**src/rtl/psr_pkg.sv**
```systemverilog
// Shared types for the parametrised preset/clear shift register.
// Optional macro used elsewhere in this slice: PSR_ROTATE_EN.
package psr_pkg;

  typedef enum logic [1:0] {
    PSR_HOLD = 2'b00,
    PSR_SHL  = 2'b01,
    PSR_SHR  = 2'b10,
    PSR_LOAD = 2'b11
  } psr_mode_e;

  typedef enum logic [1:0] {
    PSR_LOADED   = 2'b00,
    PSR_SHIFTING = 2'b01,
    PSR_FULL     = 2'b10
  } psr_cnt_state_e;

  function automatic logic psr_is_shift(input psr_mode_e m);
    return (m == PSR_SHL) || (m == PSR_SHR);
  endfunction

endpackage

```
**src/rtl/psr_shift_cnt.sv**
```systemverilog
// Saturating shift counter with a single done pulse on reaching WIDTH.
//
// state        | meaning
// PSR_LOADED   | counter cleared by a load or by clr (cnt = 0)
// PSR_SHIFTING | 0 < cnt < WIDTH
// PSR_FULL     | cnt = WIDTH, saturated; no further done pulses until a load
module psr_shift_cnt
  import psr_pkg::*;
#(
  parameter int WIDTH = 8,
  parameter int CNT_W = $clog2(WIDTH + 1)
) (
  input  logic             clk,
  input  logic             clr,
  input  logic             load_i,
  input  logic             shift_i,
  output logic [CNT_W-1:0] shift_cnt,
  output logic             done
);

  localparam logic [CNT_W-1:0] CNT_LAST = CNT_W'(WIDTH - 1);
  localparam logic [CNT_W-1:0] CNT_ONE  = CNT_W'(1);

  psr_cnt_state_e   state_q, state_d;
  logic [CNT_W-1:0] cnt_q, cnt_d;
  logic             done_q, done_d;

  // Next-state: load clears, shifts advance until saturated, done marks the final step.
  always_comb begin
    state_d = state_q;
    cnt_d   = cnt_q;
    done_d  = 1'b0;
    if (load_i) begin
      state_d = PSR_LOADED;
      cnt_d   = '0;
    end else if (shift_i && (state_q != PSR_FULL)) begin
      cnt_d = cnt_q + CNT_ONE;
      if (cnt_q == CNT_LAST) begin
        state_d = PSR_FULL;
        done_d  = 1'b1;
      end else begin
        state_d = PSR_SHIFTING;
      end
    end
  end

  // Counter state registers; clr drops any pending done immediately.
  always_ff @(posedge clk or posedge clr) begin
    if (clr) begin
      state_q <= PSR_LOADED;
      cnt_q   <= '0;
      done_q  <= 1'b0;
    end else begin
      state_q <= state_d;
      cnt_q   <= cnt_d;
      done_q  <= done_d;
    end
  end

  assign shift_cnt = cnt_q;
  assign done      = done_q;

endmodule

```
**src/rtl/param_preset_shift_reg.sv**
```systemverilog
// WIDTH-bit universal shift register with per-bit async reset pattern,
// synchronous set/clear masks and a shift counter.
// Define PSR_ROTATE_EN to add the rot port and rotate modes.
module param_preset_shift_reg
  import psr_pkg::*;
#(
  parameter int               WIDTH     = 8,
  parameter logic [WIDTH-1:0] RESET_VAL = {WIDTH{1'b0}},
  parameter int               CNT_W     = $clog2(WIDTH + 1)
) (
  input  logic             clk,
  input  logic             clr,
  input  logic             en,
  input  logic [1:0]       mode,
  input  logic [WIDTH-1:0] d,
  input  logic             sin_l,
  input  logic             sin_r,
  input  logic [WIDTH-1:0] set_mask,
  input  logic [WIDTH-1:0] clr_mask,
`ifdef PSR_ROTATE_EN
  input  logic             rot,
`endif
  output logic [WIDTH-1:0] q,
  output logic             sout_l,
  output logic             sout_r,
  output logic [CNT_W-1:0] shift_cnt,
  output logic             done
);

  psr_mode_e        mode_e;
  logic [WIDTH-1:0] q_q, q_d;
  logic [WIDTH-1:0] op_val;
  logic             load_op;
  logic             shift_op;

  assign mode_e = psr_mode_e'(mode);

  // Operation result, then masks; set is applied last so it dominates clear.
  always_comb begin
    op_val = q_q;
    if (en) begin
      case (mode_e)
        PSR_SHL: begin
`ifdef PSR_ROTATE_EN
          if (rot) op_val = {q_q[WIDTH-2:0], q_q[WIDTH-1]};
          else     op_val = {q_q[WIDTH-2:0], sin_l};
`else
          op_val = {q_q[WIDTH-2:0], sin_l};
`endif
        end
        PSR_SHR: begin
`ifdef PSR_ROTATE_EN
          if (rot) op_val = {q_q[0], q_q[WIDTH-1:1]};
          else     op_val = {sin_r, q_q[WIDTH-1:1]};
`else
          op_val = {sin_r, q_q[WIDTH-1:1]};
`endif
        end
        PSR_LOAD: op_val = d;
        default:  op_val = q_q;
      endcase
    end
    q_d = (op_val & ~clr_mask) | set_mask;
  end

  // Data register; clr presets/clears each bit from RESET_VAL.
  always_ff @(posedge clk or posedge clr) begin
    if (clr) q_q <= RESET_VAL;
    else     q_q <= q_d;
  end

  assign load_op  = en && (mode_e == PSR_LOAD);
  assign shift_op = en && psr_is_shift(mode_e);

  psr_shift_cnt #(
    .WIDTH (WIDTH),
    .CNT_W (CNT_W)
  ) u_shift_cnt (
    .clk       (clk),
    .clr       (clr),
    .load_i    (load_op),
    .shift_i   (shift_op),
    .shift_cnt (shift_cnt),
    .done      (done)
  );

  assign q      = q_q;
  assign sout_l = q_q[WIDTH-1];
  assign sout_r = q_q[0];

endmodule
```
**config.mk**
```make
export PLATFORM = ihp-sg13g2
export DESIGN_NAME = param_preset_shift_reg
export DESIGN_NICKNAME = d
export VERILOG_FILES = /design/src/rtl/psr_pkg.sv /design/src/rtl/psr_shift_cnt.sv /design/src/rtl/param_preset_shift_reg.sv
export SDC_FILE = /design/constraint.sdc
export NUM_CORES = 1
export LEC_CHECK = 0
export ABC_CLOCK_PERIOD_IN_PS = 900
export BUFFER_PORTS_ARGS = -buffer_cell sg13g2_buf_1
export CORE_AREA = 20 20 89 92
export DETAILED_ROUTE_END_ITERATION = 8
export DIE_AREA = 0 0 109 112
export PLACE_DENSITY_LB_ADDON = 0.05
export SYNTH_ARGS = -nofsm -noshare
export SYNTH_HDL_FRONTEND = slang
export SYNTH_SLANG_ARGS = --single-unit
```
**constraint.sdc**
```tcl
create_clock -name clk -period 0.9 [get_ports clk]
set_input_delay 0.18 -clock clk [delete_from_list [all_inputs] [get_ports clk]]
set_output_delay 0.18 -clock clk [all_outputs]
set_load 0.05 [all_outputs]
```
==> impl_metrics.py, run 1 <==
metrics = {
    "pwr": {
        "power.density_nw_per_um2": 825.2,
        "p_seq_share_pct": 59.2,
        "p_int_w": 0.001276,
        "combPwrFrac_pct": 25.0,
        "peakVddDrop_mv": 4.775,
        "finalPower_w": 0.001783,
        "p_switching_w": 0.0005071,
        "p_leak_nw": 161.6,
        "switching_share_pct": 28.44,
        "p_clk_share_pct": 15.8,
    },
    "timing": {
        "fin_crit_ns": 0.8332,
        "slew_violations": 0,
        "drv_fanout": 0,
        "fmax_mhz": 1200,
        "fin_crit_sh_pct": 92.58,
        "rsz0062_at_grt": "no",
        "worstMarginPinSlew_ns": 0.2294,
        "max_slew_margin_pct": 90.85,
        "clock_skew_ns": 0.007952,
        "hold_viol_final": 0,
        "setup_viol": 0,
        "timing.final.ws_setup_ns": 0.06678,
    },
    "clock_network": {
        "cts_tree": "done",
        "postCtsHoldBufs": 0,
        "postCtsSetupBuffers": 0,
        "root_buffer": "buf_2",
        "cts.repair.resized": 0,
        "clk-insertion-delay-late_ns": 0.19,
        "h-tree-depth": 2,
        "clk_path_buf_depth": 2,
        "cts.sinks": 15,
        "clk_pin_slew_ns": 0.06,
        "cts_buffers": 5,
    },
    "critical_path": {
        "endpoint_kind": "output port",
        "cpLargestDelayFamily": "buffers and inverters",
        "crit_buf_inv": 1,
        "cp.required_ns": 0.72,
        "path_max_fanout": 5,
        "cp_slowest_cell": "buf_1",
        "cpPeakStageDelay_ns": 0.24,
        "critPathKind": "reg2out",
        "arrival_ns": 0.65,
        "crit_path_start_kind": "flip-flop",
        "crit_chain": "buf_1",
    },
    "yosys": {
        "netlist_area_um2": 1706,
        "syn_avg_cell_area_um2": 15.94,
        "syn_nets": 138,
        "yosys_warnings": 1,
        "ys_seq_elements": 15,
        "yosysUniqueCellTypes": 24,
        "synthCells": 107,
        "synth-seq-area-share_pct": 43.09,
    },
    "routing": {
        "vias": 919,
        "drt-vias-per-instance": 5.406,
        "wire_per_inst_um": 24.32,
        "first_pass_iters": 4,
        "drt_wl_total_um": 4135,
        "drt_iter0_drc": 30,
        "drc": 0,
        "route.antenna.remaining_nets": 0,
    },
    "global_routing": {
        "antenna_found_initial": 0,
        "grt-ovfl-total": 0,
        "grt_max_degree": 9,
        "grt_pass1_wl_um": 6379,
        "grt_pass1_vias": 983,
        "track_usage_pct": 4.960,
    },
    "cells_and_area": {
        "diodes": 0,
        "drive_gt1_share_pct": 12.35,
        "finalNetCount": 202,
        "area_growth_pct": 26.70,
        "fin_cells": 170,
        "layout.cells.most_common": "buf_1",
        "layout_common_cells": "buf_1, buf_2, inv_1, dfrbpq_1, o21ai_1",
    },
    "floorplanning": {
        "start_util_pct": 36.52,
        "die-height_um": 112,
        "n_tap_cell": 0,
        "design.core.area_um2": 4670,
        "fp.dieArea_um2": 12210,
        "io_pins": 46,
        "rows": 18,
        "fp.dieW_um": 109,
    },
    "placement": {
        "post-place-cells": 164,
        "port-buffer-count": 45,
        "place_congestion": 0.5335,
        "dpl_worst_slack_ns": -0.08084,
        "dp_hpwl_um": 3427,
    },
    "run_status": {
        "outcome": "completed",
    },
    "min_path": {
        "worstHoldPathType": "in2reg",
    },
    "run": {
        "drv_cap": 0,
    },
}
## power groups by stage
stage                     clock, W  combinational (W)  sequential, W
after global placement           0           0.000442        0.00107
final                     0.000282           0.000446        0.00106
after floorplan                  0           0.000191        0.00119
after global routing      0.000322           0.000484        0.00106
after detailed placement         0           0.000445        0.00107
after CTS                 0.000294           0.000448        0.00106
## final timing paths
kind	start	endpoint	slack [ns]	cells past startpoint
max	q[7]	sout_l	0.07	1
min	clr_mask[2]	q[2]	0.12	2
max reg2reg	u_shift_cnt.shift_cnt[1]	u_shift_cnt.state_q[0]	0.08	5
min reg2reg	u_shift_cnt.shift_cnt[3]	u_shift_cnt.shift_cnt[3]	0.33	2
max in group asynchronous	clr	q[7]	0.44	3
min in group asynchronous	clr	q[2]	0.35	3
## cells in the mapped netlist, drive strengths merged
cell type	n	area, um^2
a22oi	10	108.5
inv	13	70.76
buf	8	114.3
mux2	5	90.72
dfrbpq	15	734.8
nand3	1	9.072
xnor2	3	43.55
a21oi	7	63.50
nor2	5	36.29
a221oi	3	43.55
and2	3	27.22
o21ai	11	99.79
a21o	5	63.50
nor3	2	18.14
nor2b	2	18.14
nand2b	3	32.66
nand2	3	21.77
nor4	2	32.66
nand3b	6	76.20
## final cells by class
| class | instances | area [um^2] |
|---|---|---|
| inverter | 13 | 70.76 |
| multi-input combinational | 71 | 789.3 |
| clock inverter | 1 | 5.443 |
| timing repair buffer | 65 | 513.5 |
| fill | 312 | 2509 |
| clock buffer | 5 | 45.36 |
| sequential | 15 | 736.6 |
## kinds of logic (layout without fill, tap and decap cells)
logic type,after synthesis,in the layout,synth area share (%)
AO/OA/AOI/OAI,36,36,22.22
AND/OR/NAND/NOR,27,27,15.96
multiplexers,5,5,5.320
buffers and inverters,21,84,10.85
flip-flops,15,15,43.09
XOR/XNOR,3,3,2.554
## per-stage QoR
step / utilization, % / area (um^2) / hold slack, ns / TNS (ns)
after global placement: 44.91 / 2097 / 0.3042 / -0.6202
after CTS: 46.00 / 2148 / 0.1121 / 0
after detailed placement: 44.91 / 2097 / 0.3115 / -0.7570
final: 46.27 / 2161 / 0.1197 / 0
after global routing: 46.27 / 2161 / 0.09744 / 0
after floorplan: - / 1707 / 0.2514 / 0
## registers in the layout, indices dropped and copies added, names as in the netlist
signal and flops:
q 8, u_shift_cnt.state_q 2, u_shift_cnt.shift_cnt 4, u_shift_cnt.done 1
## layer usage
layer | wire length, um | global-route usage, % | share of wire [%]
Metal2 | 2168 | 12.64 | 52
Metal3 | 1855 | 7.668 | 45
Metal4 | 111 | 0.2846 | 2.7
Metal5 | 0 | 0 | 0
Note: power is estimated with default switching activity, not from simulation.
==> inputs of run 2 (changes only) <==
--- a/config.mk
+++ b/config.mk
@@ -7,9 +7,9 @@
 export LEC_CHECK = 0
 export ABC_CLOCK_PERIOD_IN_PS = 900
 export BUFFER_PORTS_ARGS = -buffer_cell sg13g2_buf_1
-export CORE_AREA = 20 20 89 92
+export CORE_AREA = 18 18 87 90
 export DETAILED_ROUTE_END_ITERATION = 8
-export DIE_AREA = 0 0 109 112
+export DIE_AREA = 0 0 105 108
 export PLACE_DENSITY_LB_ADDON = 0.05
 export SYNTH_ARGS = -nofsm -noshare
 export SYNTH_HDL_FRONTEND = slang
==> impl_metrics.py, run 2 (synthesis results as in run 1) <==
metrics = {
    "run_status": {
        "outcome": "completed",
    },
    "routing": {
        "wire_per_inst_um": 22.50,
        "drt-vias-per-instance": 5.217,
        "route.antenna.remaining_nets": 0,
        "first_pass_iters": 4,
        "drc": 0,
        "vias": 913,
        "drt_wl_total_um": 3937,
        "drt_iter0_drc": 28,
    },
    "cells_and_area": {
        "drive_gt1_share_pct": 9.143,
        "layout_common_cells": "buf_1, inv_1, dfrbpq_1",
        "layout.cells.most_common": "buf_1",
        "finalNetCount": 207,
        "diodes": 0,
        "area_growth_pct": 28.19,
        "largest_register_ffs": 8,
        "final_area_um2": 2186,
    },
    "critical_path": {
        "crit_buf_inv": 1,
        "r2r_slack_ns": 0.10,
        "arrival_ns": 0.66,
        "critPathKind": "reg2out",
        "r2r_cells": 4,
        "crit_chain": "buf_1",
        "endpoint_kind": "output port",
        "cp.required_ns": 0.72,
        "r2r-end": "u_shift_cnt.shift_cnt[3]",
        "cpPeakStageDelay_ns": 0.24,
        "r2r-start": "u_shift_cnt.state_q[1]",
        "crit_path_start_kind": "flip-flop",
        "cp_slowest_cell": "dfrbpq_1",
        "cpLargestDelayFamily": "flip-flops",
        "path_max_fanout": 4,
    },
    "pwr": {
        "switching_share_pct": 28.01,
        "p_switching_w": 0.0004963,
        "p_seq_share_pct": 59.6,
        "finalPower_w": 0.001772,
        "p_int_w": 0.001276,
        "power.density_nw_per_um2": 810.5,
        "combPwrFrac_pct": 25.0,
        "p_clk_share_pct": 15.5,
        "peakVddDrop_mv": 3.952,
        "p_leak_nw": 161.9,
    },
    "global_routing": {
        "grt_max_degree": 9,
        "grt_pass1_wl_um": 6436,
        "track_usage_pct": 5.208,
        "grt_pass1_vias": 1033,
        "antenna_found_initial": 0,
        "grt-ovfl-total": 0,
    },
    "timing": {
        "setup_viol": 0,
        "worstMarginPinSlew_ns": 0.2231,
        "fin_crit_sh_pct": 92.92,
        "fmax_mhz": 1196,
        "hold_viol_final": 0,
        "max_slew_margin_pct": 91.10,
        "slew_violations": 0,
        "drv_fanout": 0,
        "rsz0062_at_grt": "no",
        "clock_skew_ns": 0.01443,
        "fin_crit_ns": 0.8363,
    },
    "min_path": {
        "min_from": "clr_mask[6]",
        "hold_end": "q[6]",
        "worstHoldPathType": "in2reg",
        "worst_hold_path.num_cells": 2,
    },
    "clock_network": {
        "cts.sinks": 15,
        "h-tree-depth": 2,
        "clk_pin_slew_ns": 0.06,
        "cts_buffers": 5,
        "clk_path_buf_depth": 2,
        "postCtsSetupBuffers": 0,
        "cts.repair.resized": 0,
        "postCtsHoldBufs": 0,
        "clk-insertion-delay-late_ns": 0.19,
        "root_buffer": "buf_2",
        "cts_tree": "done",
    },
    "floorplanning": {
        "die-height_um": 108,
        "n_tap_cell": 0,
        "fp.dieW_um": 105,
        "io_pins": 46,
        "fp.dieArea_um2": 11340,
        "rows": 18,
        "design.core.area_um2": 4670,
        "start_util_pct": 36.52,
    },
    "placement": {
        "placed_area_um2": 2136,
        "place_congestion": 0.5251,
        "port-buffer-count": 45,
        "dp_hpwl_um": 3276,
    },
    "run": {
        "drv_cap": 0,
    },
}
==> run 2: metal layers <==
layer	global-route usage [%]	wire [um]	vias up
Metal5	0	0	-
Metal4	0	15	0
Metal3	9.271	2036	5
Metal2	11.76	1885	388
Metal1	-	-	520
==> run 2: metrics by stage <==
step	instances	utilization, %	worst slack [ns]	hold WS (ns)	setup TNS (ns)
3_3_place_gp	169	45.73	-0.07705	0.2984	-0.6922
2_1_floorplan	107	-	0.01002	0.2514	0
3_5_place_dp	169	45.73	-0.1109	0.3101	-0.8588
4_1_cts	175	46.81	0.04908	0.1166	0
5_1_grt	175	46.81	0.001876	0.1194	0
6_report	175	46.81	0.06368	0.1259	0
==> run 2: worst max-delay path by stage <==
stage | slack [ns] | end | depth (start not counted) | from
floorplan | 0.01 | q[3] | 7 | mode[0]
global placement | -0.08 | q[3] | 6 | mode[1]
finish | 0.06 | q[3] | 1 | q[3]
global route | 0.002 | u_shift_cnt.state_q[0] | 5 | u_shift_cnt.state_q[1]
detailed placement | -0.11 | q[5] | 6 | mode[0]
CTS | 0.05 | q[1] | 1 | q[1]
==> run 2: layout make-up <==
type / count / area, um^2
Clock buffer: 5 / 45.36
Clock inverter: 1 / 5.443
Fill cell: 302 / 2484
Inverter: 13 / 70.76
Multi-Input combinational cell: 71 / 785.6
Sequential cell: 15 / 736.6
Timing Repair Buffer: 70 / 542.5
==> run 2: power by group through the flow <==
stage	Combinational, W	Sequential [W]	Clock, W
2_1_floorplan	0.000191	0.00119	0
6_report	0.000442	0.00106	0.000274
3_3_place_gp	0.000446	0.00107	0
3_5_place_dp	0.000448	0.00107	0
5_1_grt	0.000485	0.00106	0.000322
4_1_cts	0.000450	0.00106	0.000288
==> inputs of run 3 (changes only) <==
--- a/config.mk
+++ b/config.mk
@@ -13,4 +13,5 @@
 export PLACE_DENSITY_LB_ADDON = 0.05
 export SYNTH_ARGS = -nofsm -noshare
 export SYNTH_HDL_FRONTEND = slang
+export SYNTH_HIERARCHICAL = 1
 export SYNTH_SLANG_ARGS = --single-unit
==> impl_metrics.py, run 3 <==
metrics = {
    "run_status": {
        "outcome": "completed",
    },
    "cells_and_area": {
        "layout.cells.most_common": "buf_1",
        "final_area_um2": 2119,
        "fin_util_pct": 45.38,
        "fillers": 298,
        "drive_gt1_share_pct": 10.24,
        "finalNetCount": 198,
        "area_growth_pct": 24.26,
        "diodes": 0,
        "layout_common_cells": "buf_1, inv_1, dfrbpq_1",
        "largest_register_ffs": 8,
    },
    "global_routing": {
        "grt_pass1_wl_um": 6220,
        "grt_pass1_vias": 1049,
        "grt-ovfl-total": 0,
        "grt_max_degree": 9,
        "antenna_found_initial": 0,
        "track_usage_pct": 5.062,
    },
    "timing": {
        "fin_crit_ns": 0.8344,
        "rsz0062_at_grt": "no",
        "max_slew_margin_pct": 89.63,
        "fmax_mhz": 1198,
        "drv_fanout": 0,
        "worstMarginPinSlew_ns": 0.2601,
        "fin_crit_sh_pct": 92.71,
        "clock_skew_ns": 0.006739,
        "slew_violations": 0,
        "setup_viol": 0,
        "hold_viol_final": 0,
    },
    "critical_path": {
        "worstSetupStartpoint": "u_shift_cnt/shift_cnt[1]",
        "r2r-end": "u_shift_cnt/state_q[0]",
        "r2r_slack_ns": 0.15,
        "crit_chain": "buf_1",
        "cpLargestDelayFamily": "flip-flops",
        "endpoint_kind": "output port",
        "crit_path_start_kind": "flip-flop",
        "crit_buf_inv": 1,
        "cpPeakStageDelay_ns": 0.24,
        "arrival_ns": 0.65,
        "critPathKind": "reg2out",
        "cp.required_ns": 0.72,
        "endpoint": "shift_cnt[1]",
        "path_max_fanout": 6,
        "cp.depth": 1,
        "r2r_cells": 3,
        "r2r-start": "u_shift_cnt/state_q[1]",
        "cp_slowest_cell": "dfrbpq_1",
    },
    "routing": {
        "drc": 0,
        "top_layer": "Metal4",
        "drt_wl_total_um": 3910,
        "route.antenna.remaining_nets": 0,
        "wl_metal2_um": 1959,
        "first_pass_iters": 4,
        "drt_iter0_drc": 27,
        "vias": 940,
        "drt-vias-per-instance": 5.663,
        "wire_per_inst_um": 23.55,
        "wl_metal4_um": 38,
        "route.metal3.wl_um": 1912,
    },
    "yosys": {
        "synth_area_leader_cell": "dfrbpq_1",
        "yosysMostFrequentCell": "inv_1",
        "yosysUniqueCellTypes": 27,
        "synthCells": 106,
        "yosys.area.top_type_share_pct": 43.10,
        "syn_avg_cell_area_um2": 16.09,
        "netlist_area_um2": 1706,
        "ys_seq_elements": 15,
        "synth-seq-area-share_pct": 43.10,
        "ys_top_cells_by_area": "dfrbpq_1, a22oi_1, o21ai_1",
        "yosys_warnings": 4,
        "synthTopCellsByCount": "inv_1, dfrbpq_1, o21ai_1",
        "syn_nets": 137,
        "ys.flop_type": "dfrbpq_1",
    },
    "floorplanning": {
        "fp.dieArea_um2": 11340,
        "start_util_pct": 36.52,
        "n_tap_cell": 0,
        "design.core.area_um2": 4670,
        "rows": 18,
        "io_pins": 46,
        "die-height_um": 108,
        "fp.dieW_um": 105,
    },
    "clock_network": {
        "cts.repair.resized": 0,
        "clk_path_buf_depth": 2,
        "clk_pin_slew_ns": 0.05,
        "clk-insertion-delay-late_ns": 0.18,
        "cts_buffers": 5,
        "cts.sinks": 15,
        "root_buffer": "buf_2",
        "postCtsHoldBufs": 0,
        "postCtsSetupBuffers": 0,
        "cts_tree": "done",
        "h-tree-depth": 2,
    },
    "min_path": {
        "worstHoldPathType": "in2reg",
    },
    "placement": {
        "port-buffer-count": 45,
        "dp_hpwl_um": 3208,
        "place_congestion": 0.5114,
        "placed_area_um2": 2068,
    },
    "pwr": {
        "peakVddDrop_mv": 4.283,
        "power.density_nw_per_um2": 797.7,
        "p_leak_nw": 165.8,
    },
    "run": {
        "drv_cap": 0,
    },
}
-- run 3: worst min-delay path by stage --
stage | startpoint | endpoint | slack (ns) | cells after the start
global placement | u_shift_cnt/state_q[1] | u_shift_cnt/state_q[1] | 0.31 | 2
finish | clr_mask[4] | q[4] | 0.14 | 2
detailed placement | u_shift_cnt/shift_cnt[3] | u_shift_cnt/shift_cnt[3] | 0.30 | 2
floorplan | clr_mask[3] | q[3] | 0.26 | 1
global route | set_mask[1] | q[1] | 0.13 | 2
CTS | clr_mask[4] | q[4] | 0.14 | 2
-- run 3: cells by family after synthesis --
group	Yosys count	synth area share (%)
compound gates	39	23.92
simple gates	23	15.00
buf+inv	21	9.577
flops	15	43.10
mux	7	7.555
xor+xnor	1	0.8513
-- run 3: cell type report --
cell class,instances,area (um^2),area share [%]
Timing Repair Buffer,59,435.5,20.55
Sequential cell,15,734.8,34.67
Clock buffer,5,45.36,2.140
Multi-Input combinational cell,70,811.0,38.27
Clock inverter,1,5.443,0.2568
Inverter,16,87.09,4.110
-- run 3: stage by stage --
stage	std cells	power [W]	hold WS, ns	TNS (ns)	setup WS (ns)
floorplan	106	0.001326	0.2608	-0.004013	-0.004013
global placement	160	0.001427	0.3103	-0.6879	-0.08818
detailed placement	160	0.001431	0.3031	-0.7330	-0.09463
CTS	166	0.001698	0.1365	0	0.05404
global route	166	0.001772	0.1271	0	0.008880
finish	166	0.001691	0.1405	0	0.06560
-- run 3: per-layer routing --
layer	vias to the layer above	global-route usage, %
Metal1	507	-
Metal2	422	11.31
Metal3	11	9.109
Metal4	0	0
Metal5	-	0
-- run 3: power breakdown --
part / total (W) / switching (W) / internal, W
sequential: 0.00103 / 0.0000523 / 0.000974
clock: 0.000275 / 0.000162 / 0.000113
combinational: 0.000389 / 0.000248 / 0.000142
